==> src/rtl/decode_pkg.sv <==
// Shared fetch/decode definitions: the fetch packet layout and the canonical NOP.
// The packet uses the default core widths so decode can take it directly.
package decode_pkg;

  localparam int PKT_ADDR_W  = 64;
  localparam int PKT_INSTR_W = 32;
  localparam int PKT_WAY_W   = 2;

  // addi x0, x0, 0
  localparam logic [31:0] NOP_INSTR = 32'h0000_0013;

  typedef struct packed {
    logic [PKT_INSTR_W-1:0] instruction;
    logic [PKT_ADDR_W-1:0]  pc;
    logic [PKT_ADDR_W-1:0]  pc_plus4;
    logic [PKT_ADDR_W-1:0]  pc_target_addr_pred;
    logic [PKT_WAY_W-1:0]   btb_way;
    logic                   branch_pred_taken;
    logic                   log_trace;
  } fetch_pkt_t;

endpackage

==> src/rtl/decode_fetch_queue.sv <==
// Fetch-to-decode FWFT instruction queue. Holds DEPTH fetch packets, decouples
// fetch from decode stalls, flushes in one cycle and shows a NOP when empty.
module decode_fetch_queue
  import decode_pkg::*;
#(
  parameter int ADDR_WIDTH  = 64,
  parameter int INSTR_WIDTH = 32,
  parameter int DEPTH       = 4,
  parameter int WAY_W       = 2,
  localparam int CNT_W      = $clog2(DEPTH + 1)
) (
  input  logic                   i_clk,
  input  logic                   i_arst,
  input  logic                   i_valid,
  output logic                   o_ready,
  input  logic [INSTR_WIDTH-1:0] i_instruction,
  input  logic [ADDR_WIDTH-1:0]  i_pc,
  input  logic [ADDR_WIDTH-1:0]  i_pc_plus4,
  input  logic [ADDR_WIDTH-1:0]  i_pc_target_addr_pred,
  input  logic [WAY_W-1:0]       i_btb_way,
  input  logic                   i_branch_pred_taken,
  input  logic                   i_log_trace,
  input  logic                   i_flush,
  output logic                   o_valid,
  input  logic                   i_ready,
  output logic [INSTR_WIDTH-1:0] o_instruction,
  output logic [ADDR_WIDTH-1:0]  o_pc,
  output logic [ADDR_WIDTH-1:0]  o_pc_plus4,
  output logic [ADDR_WIDTH-1:0]  o_pc_target_addr_pred,
  output logic [WAY_W-1:0]       o_btb_way,
  output logic                   o_branch_pred_taken,
  output logic                   o_log_trace,
  output logic [CNT_W-1:0]       o_count,
  output logic                   o_empty,
  output logic                   o_full
);

  localparam int PTR_W = $clog2(DEPTH);

  // Same layout as decode_pkg::fetch_pkt_t, sized by this instance's parameters.
  typedef struct packed {
    logic [INSTR_WIDTH-1:0] instruction;
    logic [ADDR_WIDTH-1:0]  pc;
    logic [ADDR_WIDTH-1:0]  pc_plus4;
    logic [ADDR_WIDTH-1:0]  pc_target_addr_pred;
    logic [WAY_W-1:0]       btb_way;
    logic                   branch_pred_taken;
    logic                   log_trace;
  } queue_pkt_t;

  queue_pkt_t             mem [DEPTH];
  queue_pkt_t             wr_pkt;
  queue_pkt_t             head_pkt;
  logic [PTR_W-1:0]       wr_ptr;
  logic [PTR_W-1:0]       rd_ptr;
  logic [CNT_W-1:0]       count;
  logic                   push;
  logic                   pop;

  assign o_empty = (count == '0);
  assign o_full  = (count == CNT_W'(DEPTH));
  assign o_ready = ~o_full;
  assign o_valid = ~o_empty;
  assign o_count = count;

  assign push = i_valid & o_ready & ~i_flush;
  assign pop  = o_valid & i_ready & ~i_flush;

  assign wr_pkt = '{
    instruction:         i_instruction,
    pc:                  i_pc,
    pc_plus4:            i_pc_plus4,
    pc_target_addr_pred: i_pc_target_addr_pred,
    btb_way:             i_btb_way,
    branch_pred_taken:   i_branch_pred_taken,
    log_trace:           i_log_trace
  };

  // Pointer and occupancy control; flush wins over any push/pop in its cycle.
  always_ff @(posedge i_clk or negedge i_arst) begin
    if (!i_arst) begin
      wr_ptr <= '0;
      rd_ptr <= '0;
      count  <= '0;
    end else if (i_flush) begin
      wr_ptr <= '0;
      rd_ptr <= '0;
      count  <= '0;
    end else begin
      if (push) wr_ptr <= wr_ptr + PTR_W'(1);
      if (pop)  rd_ptr <= rd_ptr + PTR_W'(1);
      if (push && !pop)      count <= count + CNT_W'(1);
      else if (pop && !push) count <= count - CNT_W'(1);
    end
  end

  // Packet storage; left unreset because the output mask hides stale entries.
  always_ff @(posedge i_clk) begin
    if (push) mem[wr_ptr] <= wr_pkt;
  end

  // Head presentation: live entry when valid, otherwise a canonical NOP.
  always_comb begin
    head_pkt             = '0;
    head_pkt.instruction = INSTR_WIDTH'(NOP_INSTR);
    if (o_valid) head_pkt = mem[rd_ptr];
  end

  assign o_instruction         = head_pkt.instruction;
  assign o_pc                  = head_pkt.pc;
  assign o_pc_plus4            = head_pkt.pc_plus4;
  assign o_pc_target_addr_pred = head_pkt.pc_target_addr_pred;
  assign o_btb_way             = head_pkt.btb_way;
  assign o_branch_pred_taken   = head_pkt.branch_pred_taken;
  assign o_log_trace           = head_pkt.log_trace;

endmodule

==> config.mk <==
export PLATFORM = ihp-sg13g2
export DESIGN_NAME = decode_fetch_queue
export DESIGN_NICKNAME = d
export VERILOG_FILES = /design/src/rtl/decode_pkg.sv /design/src/rtl/decode_fetch_queue.sv
export SDC_FILE = /design/constraint.sdc
export NUM_CORES = 1
export LEC_CHECK = 0
export BUFFER_PORTS_ARGS = -buffer_cell sg13g2_buf_1
export CORE_ASPECT_RATIO = 0.6
export CORE_UTILIZATION = 40
export CTS_BUF_LIST = sg13g2_buf_2 sg13g2_buf_4 sg13g2_buf_8
export CTS_CLUSTER_DIAMETER = 60
export DETAILED_ROUTE_END_ITERATION = 10
export PLACE_DENSITY = 0.57
export SETUP_SLACK_MARGIN = 0.2
export SYNTH_ARGS = -nofsm -noshare
export SYNTH_HDL_FRONTEND = slang
export SYNTH_SLANG_ARGS = --single-unit
==> constraint.sdc <==
create_clock -name i_clk -period 1.9 [get_ports i_clk]
set_input_delay 0 -clock i_clk [delete_from_list [all_inputs] [get_ports i_clk]]
set_output_delay 0 -clock i_clk [all_outputs]
set_load 0.02 [all_outputs]
==> qor.yml, run 1 <==
status: "finished, violations left"
failed_checks: "max-fanout violations"
vdd_drop_max_v: 0.0109
critPathLaunchType: "flop"
crit_family: "buffers and inverters"
tap_cells: 0
cap_violations: 0
slew_headroom: 0.858
ys_warn_count: 1
min_period_over_period: 0.824
layout.nets: 4680
p_int_w: 0.0446
p_per_area_nw_per_um2: 570
utilization: 0.492
portBuffers: 467
ys_ff_latch: 919
syn_inst: 2521
vias: 24200
crit_top_cell: "buf_1"
drt-total-wl_um: 143000
timing_hold_violations_final: 0
cts_root_buf: "buf_8"
place.gp.congestion: 0.500
power.switching_w: 0.00969
rr_startpoint: "wr_ptr[0]"
clk_pin_slew_ps: 40
start_util: 0.402
worstPathArrival_ps: 1570
coreArea_um2: 194000
antenna_found_initial: 0
grt_max_degree: 17
grt_pass1_wl_um: 214000
wl_per_cell_um: 32.0
worstReg2RegEnd: "mem[3][53]"
fin_tns_setup_ps: 0
io_pins: 468
slowest_delay_ps: 330
end_kind: "primary output"
cts_tree: "built"
drt_iter0_drc: 732
rows: 90
hold_class: "in -> reg"
dieWidth_um: 604
groute.usage.overall: 0.0803
cts_buffers: 166
drv_slew: 0
ctsLongestPathBuffers: 4
die_area_um2: 228000
synth_cell_types: 31
drive_gt1_frac: 0.0910
regToRegSetupSlack_ps: 400
seqPwrFrac: 0.636
p_comb_frac: 0.142
drc: 0
min_to: "mem[3][133]"
worstPathMaxFanout: 7
r2r_cells: 6
max_freq_mhz: 639
instances_no_fill: 4462
min_path_cells: 3
setup_viol: 0
hold_start: "i_pc[1]"
synthToLayoutAreaGrowth_pct: 22.4
tightest_slew_ps: 356
dp_hpwl_um: 110000
overflow: 0
swShare: 0.179
fp.dieH_um: 377
via_per_inst: 5.42
clock_power_share: 0.223
rsz0062_at_grt: "true"
antenna_cells: 0
drv_fanout: 1
crit_type: "reg -> out"
htree_levels: 5
period_needed_ps: 1570
antenna_left: 0
cp_cell_sequence: "buf_1 -> mux4_1 -> and2_1 -> buf_1"
cts_sinks: 919
finalClockSkew_ps: 17.0
clock_latency_ps: 470
seq_area_frac_synth: 0.579
postSynthAreaPerCell_um2: 30.9
drt_first_pass_iters: 6
critPathBufInv: 2
synth_area_um2: 77800
whs_ps: 143
cp_num_cells: 4
first_global_vias: 27900
power.leakage_nw: 6840
dpl.cell_count: 4030
cp_data_required_time_ps: 1900
critPathSlowestCell: "buf_1"
==> flip-flops by register name, summed over array words and instances, names as in the netlist <==
name     cells
mem        912
o_count      3
rd_ptr       2
wr_ptr       2
==> worst max path at each step <==
stage	from	end
floorplan	o_count[1]	mem[0][100]
global placement	o_count[0]	o_pc_plus4[54]
detailed placement	o_count[0]	o_pc_plus4[6]
CTS	rd_ptr[0]	o_pc_plus4[35]
global route	rd_ptr[0]	o_pc_plus4[35]
finish	rd_ptr[0]	o_branch_pred_taken
==> power groups by stage <==
stage          clock [W]  sequential (W)  combinational (W)
2_1_floorplan          0          0.0341            0.00572
3_3_place_gp           0          0.0348            0.00715
3_5_place_dp           0          0.0348            0.00719
4_1_cts           0.0123          0.0345            0.00771
5_1_grt           0.0130          0.0349            0.00836
6_report          0.0121          0.0345            0.00769
==> cell type report <==
class / count / area, um2
Multi-Input combinational cell: 1405 / 27700
Tie cell: 912 / 6620
Clock buffer: 177 / 4170
Clock inverter: 6 / 59.9
Timing Repair Buffer: 1037 / 11600
Inverter: 6 / 32.7
Sequential cell: 919 / 45000
Fill cell: 10400 / 98300
==> cell usage after synthesis, drive strengths merged <==
cell type	number	area (um2)
mux4	228	8690
o21ai	1	9.07
a21o	1	12.7
nor2b	3	30.8
or2	3	27.2
nand4	3	32.7
a21oi	4	36.3
dfrbpq	919	45000
nand2	2	18.1
a221oi	1	14.5
or3	2	25.4
xor2	1	14.5
nand2b	2	18.1
and4	2	29.0
xnor2	1	14.5
mux2	913	16600
nor2	5	43.5
nand3	1	9.07
buf	190	5030
and3	2	25.4
inv	6	32.7
and2	225	2040
tiehi	1	7.26
nor4	5	54.4
==> cell families (layout without fill, tap and decap cells) <==
logic type | Yosys count | after routing | synth area share
compound gates | 7 | 7 | 0.000933
xor+xnor | 2 | 2 | 0.000373
buf+inv | 196 | 1226 | 0.0651
flops | 919 | 919 | 0.579
mux | 1141 | 1141 | 0.325
other cells | 1 | 912 | 0.0000933
simple gates | 255 | 255 | 0.0303
==> cell usage in the layout, fill, tap and decap left out, drive strengths merged <==
master       count
or3              2
nand4            3
buf            981
mux2           913
inv             12
a21o             1
tiehi          912
and2           225
o21ai            1
or2              3
nand3            1
nor4             5
xnor2            1
a221oi           1
a21oi            4
nor2b            3
mux4           228
and4             2
dfrbpq         919
nor2             5
dlygate4sd3    233
and3             2
nand2            2
nand2b           2
xor2             1
==> routing by layer <==
layer | part of all wire | up-vias | wire [um] | global-route usage
Metal1 | - | 13200 | - | -
Metal2 | 0.49 | 10900 | 70400 | 0.173
Metal3 | 0.50 | 57 | 72000 | 0.149
Metal5 | 0.00010 | - | 15 | 0
Metal4 | 0.0034 | 4 | 479 | 0
==> through the flow <==
stage          setup slack (ps)  cell area [um2]  total power [W]
2_1_floorplan               686            84400           0.0398
3_3_place_gp                313            86000           0.0420
3_5_place_dp                233            86000           0.0420
4_1_cts                     173            94800           0.0546
5_1_grt                     157            95200           0.0563
6_report                    335            95200           0.0543
==> repair_timing <==
action / CTS / global route
hold endpoints to repair: 926 / 0
resized for setup: 90 / 66
pin swaps: 4 / 9
setup buffers: 9 / 7
hold buffers: 233 / 0
setup endpoints to repair: 230 / 148
==> worst reg2reg max path, delay by kind of cell (launching register included) <==
family        cells  stage delay (ps)
buf+inv           3              580
simple gates      2              420
flops             1              210
mux               1              180
(Power assumes the default switching activity.)
==> inputs of run 2 (changes only) <==
ABC_AREA = 1   (was not set)
clock period = 1.6 ns   (was 1.9 ns; I/O delays follow)
==> run 2 against run 1 <==
The run still ends with max-fanout violations unresolved. Non-clock buffer count increased by 408. Critical path depth is 6 higher. Core utilization rose by 3.9 points. Register-to-register slack worse by 320 ps. Routed wire length grew 28%. Synthesized cell count up 99%. Global-route usage rose by 1.4 points. Worst setup slack lost 290 ps. Clock skew is 12 ps higher. Clock-buffer cell count is 2 higher. Via count rose by 59%. Largest power group unchanged.
==> qor.yml, run 2 <==
worstPathArrival_ps: 1560  # about the same
first_global_vias: 39900  # +43%
ctsLongestPathBuffers: 4  # unchanged
drv_fanout: 1  # unchanged
postSynthAreaPerCell_um2: 16.6  # -46%
p_int_w: 0.0683  # +53%
coreArea_um2: 207000  # +6.8%
clock_power_share: 0.158  # -0.065
finalClockSkew_ps: 29.1  # +12.1 ps
worstPathMaxFanout: 7  # unchanged
place.gp.congestion: 0.490  # -1.9%
drt-total-wl_um: 183000  # +28%
end_kind: "primary output"
power.switching_w: 0.0253  # +160%
critPathLaunchType: "flop"
max_freq_mhz: 643
io_pins: 468  # unchanged
status: "finished, violations left"
synthToLayoutAreaGrowth_pct: 32.1
wl_per_cell_um: 25.5  # -20%
p_per_area_nw_per_um2: 852  # +50%
final_cell_mix: "o21ai_1, dfrbpq_1, tiehi, nand2_1, buf_1"
clk_pin_slew_ps: 30  # about the same
fin_area_um2: 110000  # +15%
swShare: 0.270  # +0.0919
rows: 93  # +3.3%
synth_cell_types: 21  # -32%
grt_pass1_wl_um: 272000  # +28%
antenna_found_initial: 1  # +1
hold_start: "i_pc[38]"
r2r_cells: 10  # +4
drt_iter0_drc: 1801  # +150%
final_common_cell: "o21ai_1"
cts_sinks: 919  # unchanged
wl_metal4_um: 3060  # +540%
cts_root_buf: "buf_8"
slew_headroom: 0.895  # +0.0372
drc: 0  # unchanged
regMostFlops: "mem"
endpoint: "o_pc_plus4[56]"
rr_startpoint: "o_count[1]"
timing_hold_violations_final: 0  # unchanged
die_area_um2: 242000  # +6.3%
largest_reg_flops: 912  # unchanged
dp_hpwl_um: 138000  # +26%
ys_ff_latch: 919  # unchanged
fp.dieH_um: 388  # +3.0%
dieWidth_um: 623  # +3.1%
htree_levels: 5  # unchanged
layout.nets: 7381  # +58%
hold_class: "in -> reg"
tightest_slew_ps: 263  # -93.3 ps
rsz0062_at_grt: "true"
start_util: 0.402  # about the same
clock_latency_ps: 490  # +20 ps
power_w: 0.0936  # +72%
critPathLaunch: "rd_ptr[0]"
period_needed_ps: 1560
antenna_cells: 0  # unchanged
ys_warn_count: 1  # unchanged
vdd_drop_max_v: 0.0318  # +190%
cp_data_required_time_ps: 1600  # -300 ps
utilization: 0.531  # +0.0390
power.leakage_nw: 6850  # +0.16%
synth.most_common_cell: "o21ai_1"
seq_area_frac_synth: 0.542  # -0.0368
synth_area_um2: 83100  # +6.8%
synth_top_area_frac: 0.542  # -0.0368
yosysTopAreaCell: "dfrbpq_1"
tap_cells: 0  # unchanged
wl_metal2_um: 92200  # +31%
drive_gt1_frac: 0.173  # +0.0822
portBuffers: 467  # unchanged
vias: 38500  # +59%
worstReg2RegEnd: "mem[1][33]"
cts_buffers: 171  # +3.0%
synth.area.top_cells: "dfrbpq_1, o21ai_1, nand2_1"
overflow: 0  # unchanged
fin_tns_setup_ps: 0  # unchanged
grt_max_degree: 17  # unchanged
antenna_left: 0  # unchanged
fillCellCount: 11600  # +11%
seqPwrFrac: 0.503  # -0.133
crit_type: "reg -> out"
min_period_over_period: 0.973
cap_violations: 0  # unchanged
p_comb_frac: 0.339  # +0.197
synth_top_flop_cell: "dfrbpq_1"
failed_checks: "max-fanout violations"
wl_metal3_um: 87900  # +22%
dpl_cell_area_um2: 91600  # +6.5%
setup_viol: 0  # unchanged
groute.usage.overall: 0.0944  # +0.0141
yosys-top-cells-count: "o21ai_1, dfrbpq_1, nand2_1, inv_1, a21oi_1"
via_per_inst: 5.37  # -0.92%
drt_first_pass_iters: 5  # -1
regToRegSetupSlack_ps: 80  # -320 ps
drv_slew: 0  # unchanged
syn_inst: 5005  # +99%
cts_tree: "built"
run 2: changes by cell type in the layout (fill, tap and decap cells not counted), moves of 229 or more:
cell,delta
o21ai_1,+1146
nand3_1,+229
mux2_1,-913
inv_1,+465
nand2_1,+815
a21oi_2,+274
nand2b_1,+444
run 2: power by group through the flow:
stage	combinational (W)	sequential [W]	clock, W
after CTS	0.0281	0.0470	0.0150
after detailed placement	0.0219	0.0473	0
final	0.0318	0.0470	0.0148
after global placement	0.0216	0.0473	0
after floorplan	0.0151	0.0462	0
after global routing	0.0344	0.0477	0.0159
run 2: timing repair:
action / 4_1_cts / 5_1_grt
resized for setup: 857 / 509
hold buffers: 233 / 3
endpoints found under the hold margin: 926 / 9
gates cloned: 0 / 0
pin swaps: 145 / 157
setup buffers: 19 / 55
setup endpoints to repair: 922 / 1080
run 2: how the worst min path moves through the flow:
stage	slack (ps)	cells past startpoint	endpoint
final	130	4	mem[1][170]
after global routing	-7	4	mem[1][167]
after CTS	20	4	mem[0][226]
after detailed placement	240	2	rd_ptr[0]
after global placement	240	2	rd_ptr[0]
after floorplan	60	1	rd_ptr[0]
run 2: worst max-delay path, cell delays in order (launching register included):
cell	delay, ps
dfrbpq_2	210
inv_4	40
buf_16	90
buf_16	80
buf_16	80
buf_16	70
buf_16	70
buf_1	70
o21ai_1	140
a21oi_2	130
buf_8	100
run 2: logic make-up after synthesis:
family / synth area share
buffers and inverters: 0.121
DFF: 0.542
other: 0.0000873
xor gates and xnor gates: 0.000175
AOI/OAI and AO/OA: 0.176
and+or+nand+nor: 0.161
run 2: cell type report:
type / count / area [um2] / share of cell area
Clock buffer: 179 / 4220 / 0.0385
Clock inverter: 19 / 174 / 0.00159
Sequential cell: 919 / 45000 / 0.410
Multi-Input combinational cell: 3229 / 29500 / 0.269
Inverter: 470 / 2570 / 0.0234
Timing Repair Buffer: 1445 / 21600 / 0.197
Tie cell: 912 / 6620 / 0.0603
run 2: routing by layer:
metal	global-route usage	share of wire
Metal3	0.171	0.48
Metal2	0.209	0.50
Metal5	0	0.000022
Metal4	0.000688	0.017
run 2: metrics by stage:
step           hold WS, ps  setup slack (ps)  std cells
2_1_floorplan         58.7               313       5916
3_3_place_gp           241              42.8       6663
3_5_place_dp           242            -0.964       6665
4_1_cts               20.1             -62.4       7115
5_1_grt              -6.57              -135       7173
6_report               129              43.7       7173
==> inputs of run 3 (changes only) <==
PLACE_DENSITY = not set   (was 0.57)
==> run 3 against run 2 <==
The run ends with max-fanout violations, negative setup slack unresolved. Via count rose by 2.1%. Sequential power barely moved. Final area rose by 2.7%. Critical path type unchanged.
==> qor.yml, run 3 (synthesized netlist as in run 2, its figures left out) <==
status: "finished, violations left"
failed_checks: "max-fanout violations, negative setup slack"
groute.usage.overall: 0.0981  # +0.00370
min_period_over_period: 1.01  # +0.0392
dr.max_layer_used: "Metal5"
die_area_um2: 242000  # unchanged
whs_ps: 135  # +5.94 ps
period_needed_ps: 1620  # +62.7 ps
power_w: 0.0965  # +3.2%
power.switching_w: 0.0263  # +4.0%
io_pins: 468  # unchanged
cts_buffers: 168  # -1.8%
drive_gt1_frac: 0.196  # +0.0228
drv_fanout: 1  # unchanged
timing_hold_violations_final: 0  # unchanged
antenna_found_initial: 0  # -1
tightest_slew_ps: 222  # -40.8 ps
cap_violations: 0  # unchanged
end_kind: "primary output"
drt_iter0_drc: 2086  # +16%
wl_metal3_um: 87100  # -0.90%
cts_tree: "built"
layout_setup_ws_ps: -19.0  # -62.7 ps
slew_headroom: 0.911  # +0.0163
rsz0062_at_grt: "true"
finalClockSkew_ps: 9.78  # -19.4 ps
rows: 93  # unchanged
antenna_left: 0  # unchanged
p_int_w: 0.0702  # +2.9%
setup_viol: 6  # +6
drt-total-wl_um: 189000  # +3.4%
ctsLongestPathBuffers: 4  # unchanged
clock_power_share: 0.153  # -0.005
dpl_cell_area_um2: 92600  # +1.1%
max_freq_mhz: 618  # -3.9%
dp_hpwl_um: 138000  # +0.24%
synthToLayoutAreaGrowth_pct: 35.7
final_cell_mix: "o21ai_1, dfrbpq_1, tiehi, nand2_1, buf_1"
grt_max_degree: 17  # unchanged
portBuffers: 467  # unchanged
wl_metal2_um: 97400  # +5.6%
cts_root_buf: "buf_8"
place.gp.congestion: 0.486  # -0.94%
vias: 39300  # +2.1%
start_util: 0.402  # unchanged
dpl.cell_count: 6696  # +0.47%
drc: 0  # unchanged
vdd_drop_max_v: 0.0183  # -42%
htree_levels: 5  # unchanged
drt_first_pass_iters: 5  # unchanged
seqPwrFrac: 0.488  # -0.015
first_global_vias: 40900  # +2.6%
clock_latency_ps: 480  # about the same
layout.nets: 7412  # +0.42%
clk_pin_slew_ps: 30  # about the same
rr_startpoint: "o_count[1]"
overflow: 0  # unchanged
wl_per_cell_um: 26.3  # +3.0%
drv_slew: 0  # unchanged
p_comb_frac: 0.360  # +0.021
cp_data_required_time_ps: 1600  # about the same
wl_metal4_um: 4810  # +57%
utilization: 0.546  # +0.0144
coreArea_um2: 207000  # unchanged
via_per_inst: 5.46  # +1.7%
grt_pass1_wl_um: 285000  # +4.7%
hold_class: "in -> reg"
critPathLaunch: "rd_ptr[0]"
antenna_cells: 0  # unchanged
fin_area_um2: 113000  # +2.7%
regMostFlops: "mem"
worstPathArrival_ps: 1620  # +60 ps
fp.dieH_um: 388  # unchanged
instances_no_fill: 7200  # +0.38%
final_common_cell: "o21ai_1"
worstPathMaxFanout: 7  # unchanged
critPathLaunchType: "flop"
swShare: 0.272  # +0.00213
hold_start: "i_pc_plus4[45]"
p_per_area_nw_per_um2: 856  # +0.44%
cts_sinks: 919  # unchanged
largest_reg_flops: 912  # unchanged
dieWidth_um: 623  # unchanged
power.leakage_nw: 6830  # -0.21%
tap_cells: 0  # unchanged
crit_type: "reg -> out"
[run 3: changes by cell type in the layout (fill, tap and decap cells not counted), sizes merged]
cell,delta
inv,-8
dlygate4sd3,-3
buf,+38
[run 3: repair_timing]
item,CTS,global route
resized for setup,1190,329
setup endpoints to repair,485,1070
pin swaps,195,172
gates cloned,0,0
hold endpoints to repair,926,0
setup buffers,39,41
hold buffers,233,0
[run 3: final timing paths]
kind / end / slack (ps) / cells past startpoint
hold reg to reg: mem[0][189] / 290 / 2
setup reg to reg: mem[2][223] / 60 / 14
max in group asynchronous: rd_ptr[0] / 1310 / 2
setup / recovery: o_instruction[15] / -20 / 9
min in group asynchronous: o_count[0] / 270 / 2
hold / removal: mem[1][113] / 130 / 4
[run 3: power by group through the flow]
stage          logic [W]  clock network (W)  registers (W)
3_5_place_dp      0.0223                  0         0.0473
3_3_place_gp      0.0219                  0         0.0471
6_report          0.0347             0.0147         0.0471
5_1_grt           0.0373             0.0158         0.0477
2_1_floorplan     0.0151                  0         0.0462
4_1_cts           0.0316             0.0149         0.0470
[run 3: final cells by class]
cell class                 count  area, um2
clock buffer                 180       4250
fill                       10900      93900
inverter                     470       2570
clock inverter                11       87.1
tie                          912       6620
sequential                   919      45000
timing repair buffer        1479      24300
multi-input combinational   3229      29900
[run 3: routing by layer]
metal / global-route usage / vias up
Metal1: - / 20600
Metal2: 0.226 / 18000
Metal3: 0.169 / 728
Metal4: 0.00182 / 4
Metal5: 0 / -
[run 3: stage by stage]
| stage | setup slack (ps) | setup TNS [ps] |
|---|---|---|
| floorplan | 313 | 0 |
| global placement | 130 | 0 |
| detailed placement | 62.9 | 0 |
| CTS | -89.0 | -4980 |
| global route | -221 | -32060 |
| finish | -19.0 | -63.2 |
[run 3: critical path, stage by stage (launching register included)]
cell and delay [ps]:
dfrbpq_2 250, buf_4 130, buf_1 90, buf_8 90, buf_4 110, buf_4 120, nand2b_1 80, nand3_1 60
a21oi_2 110, buf_8 110
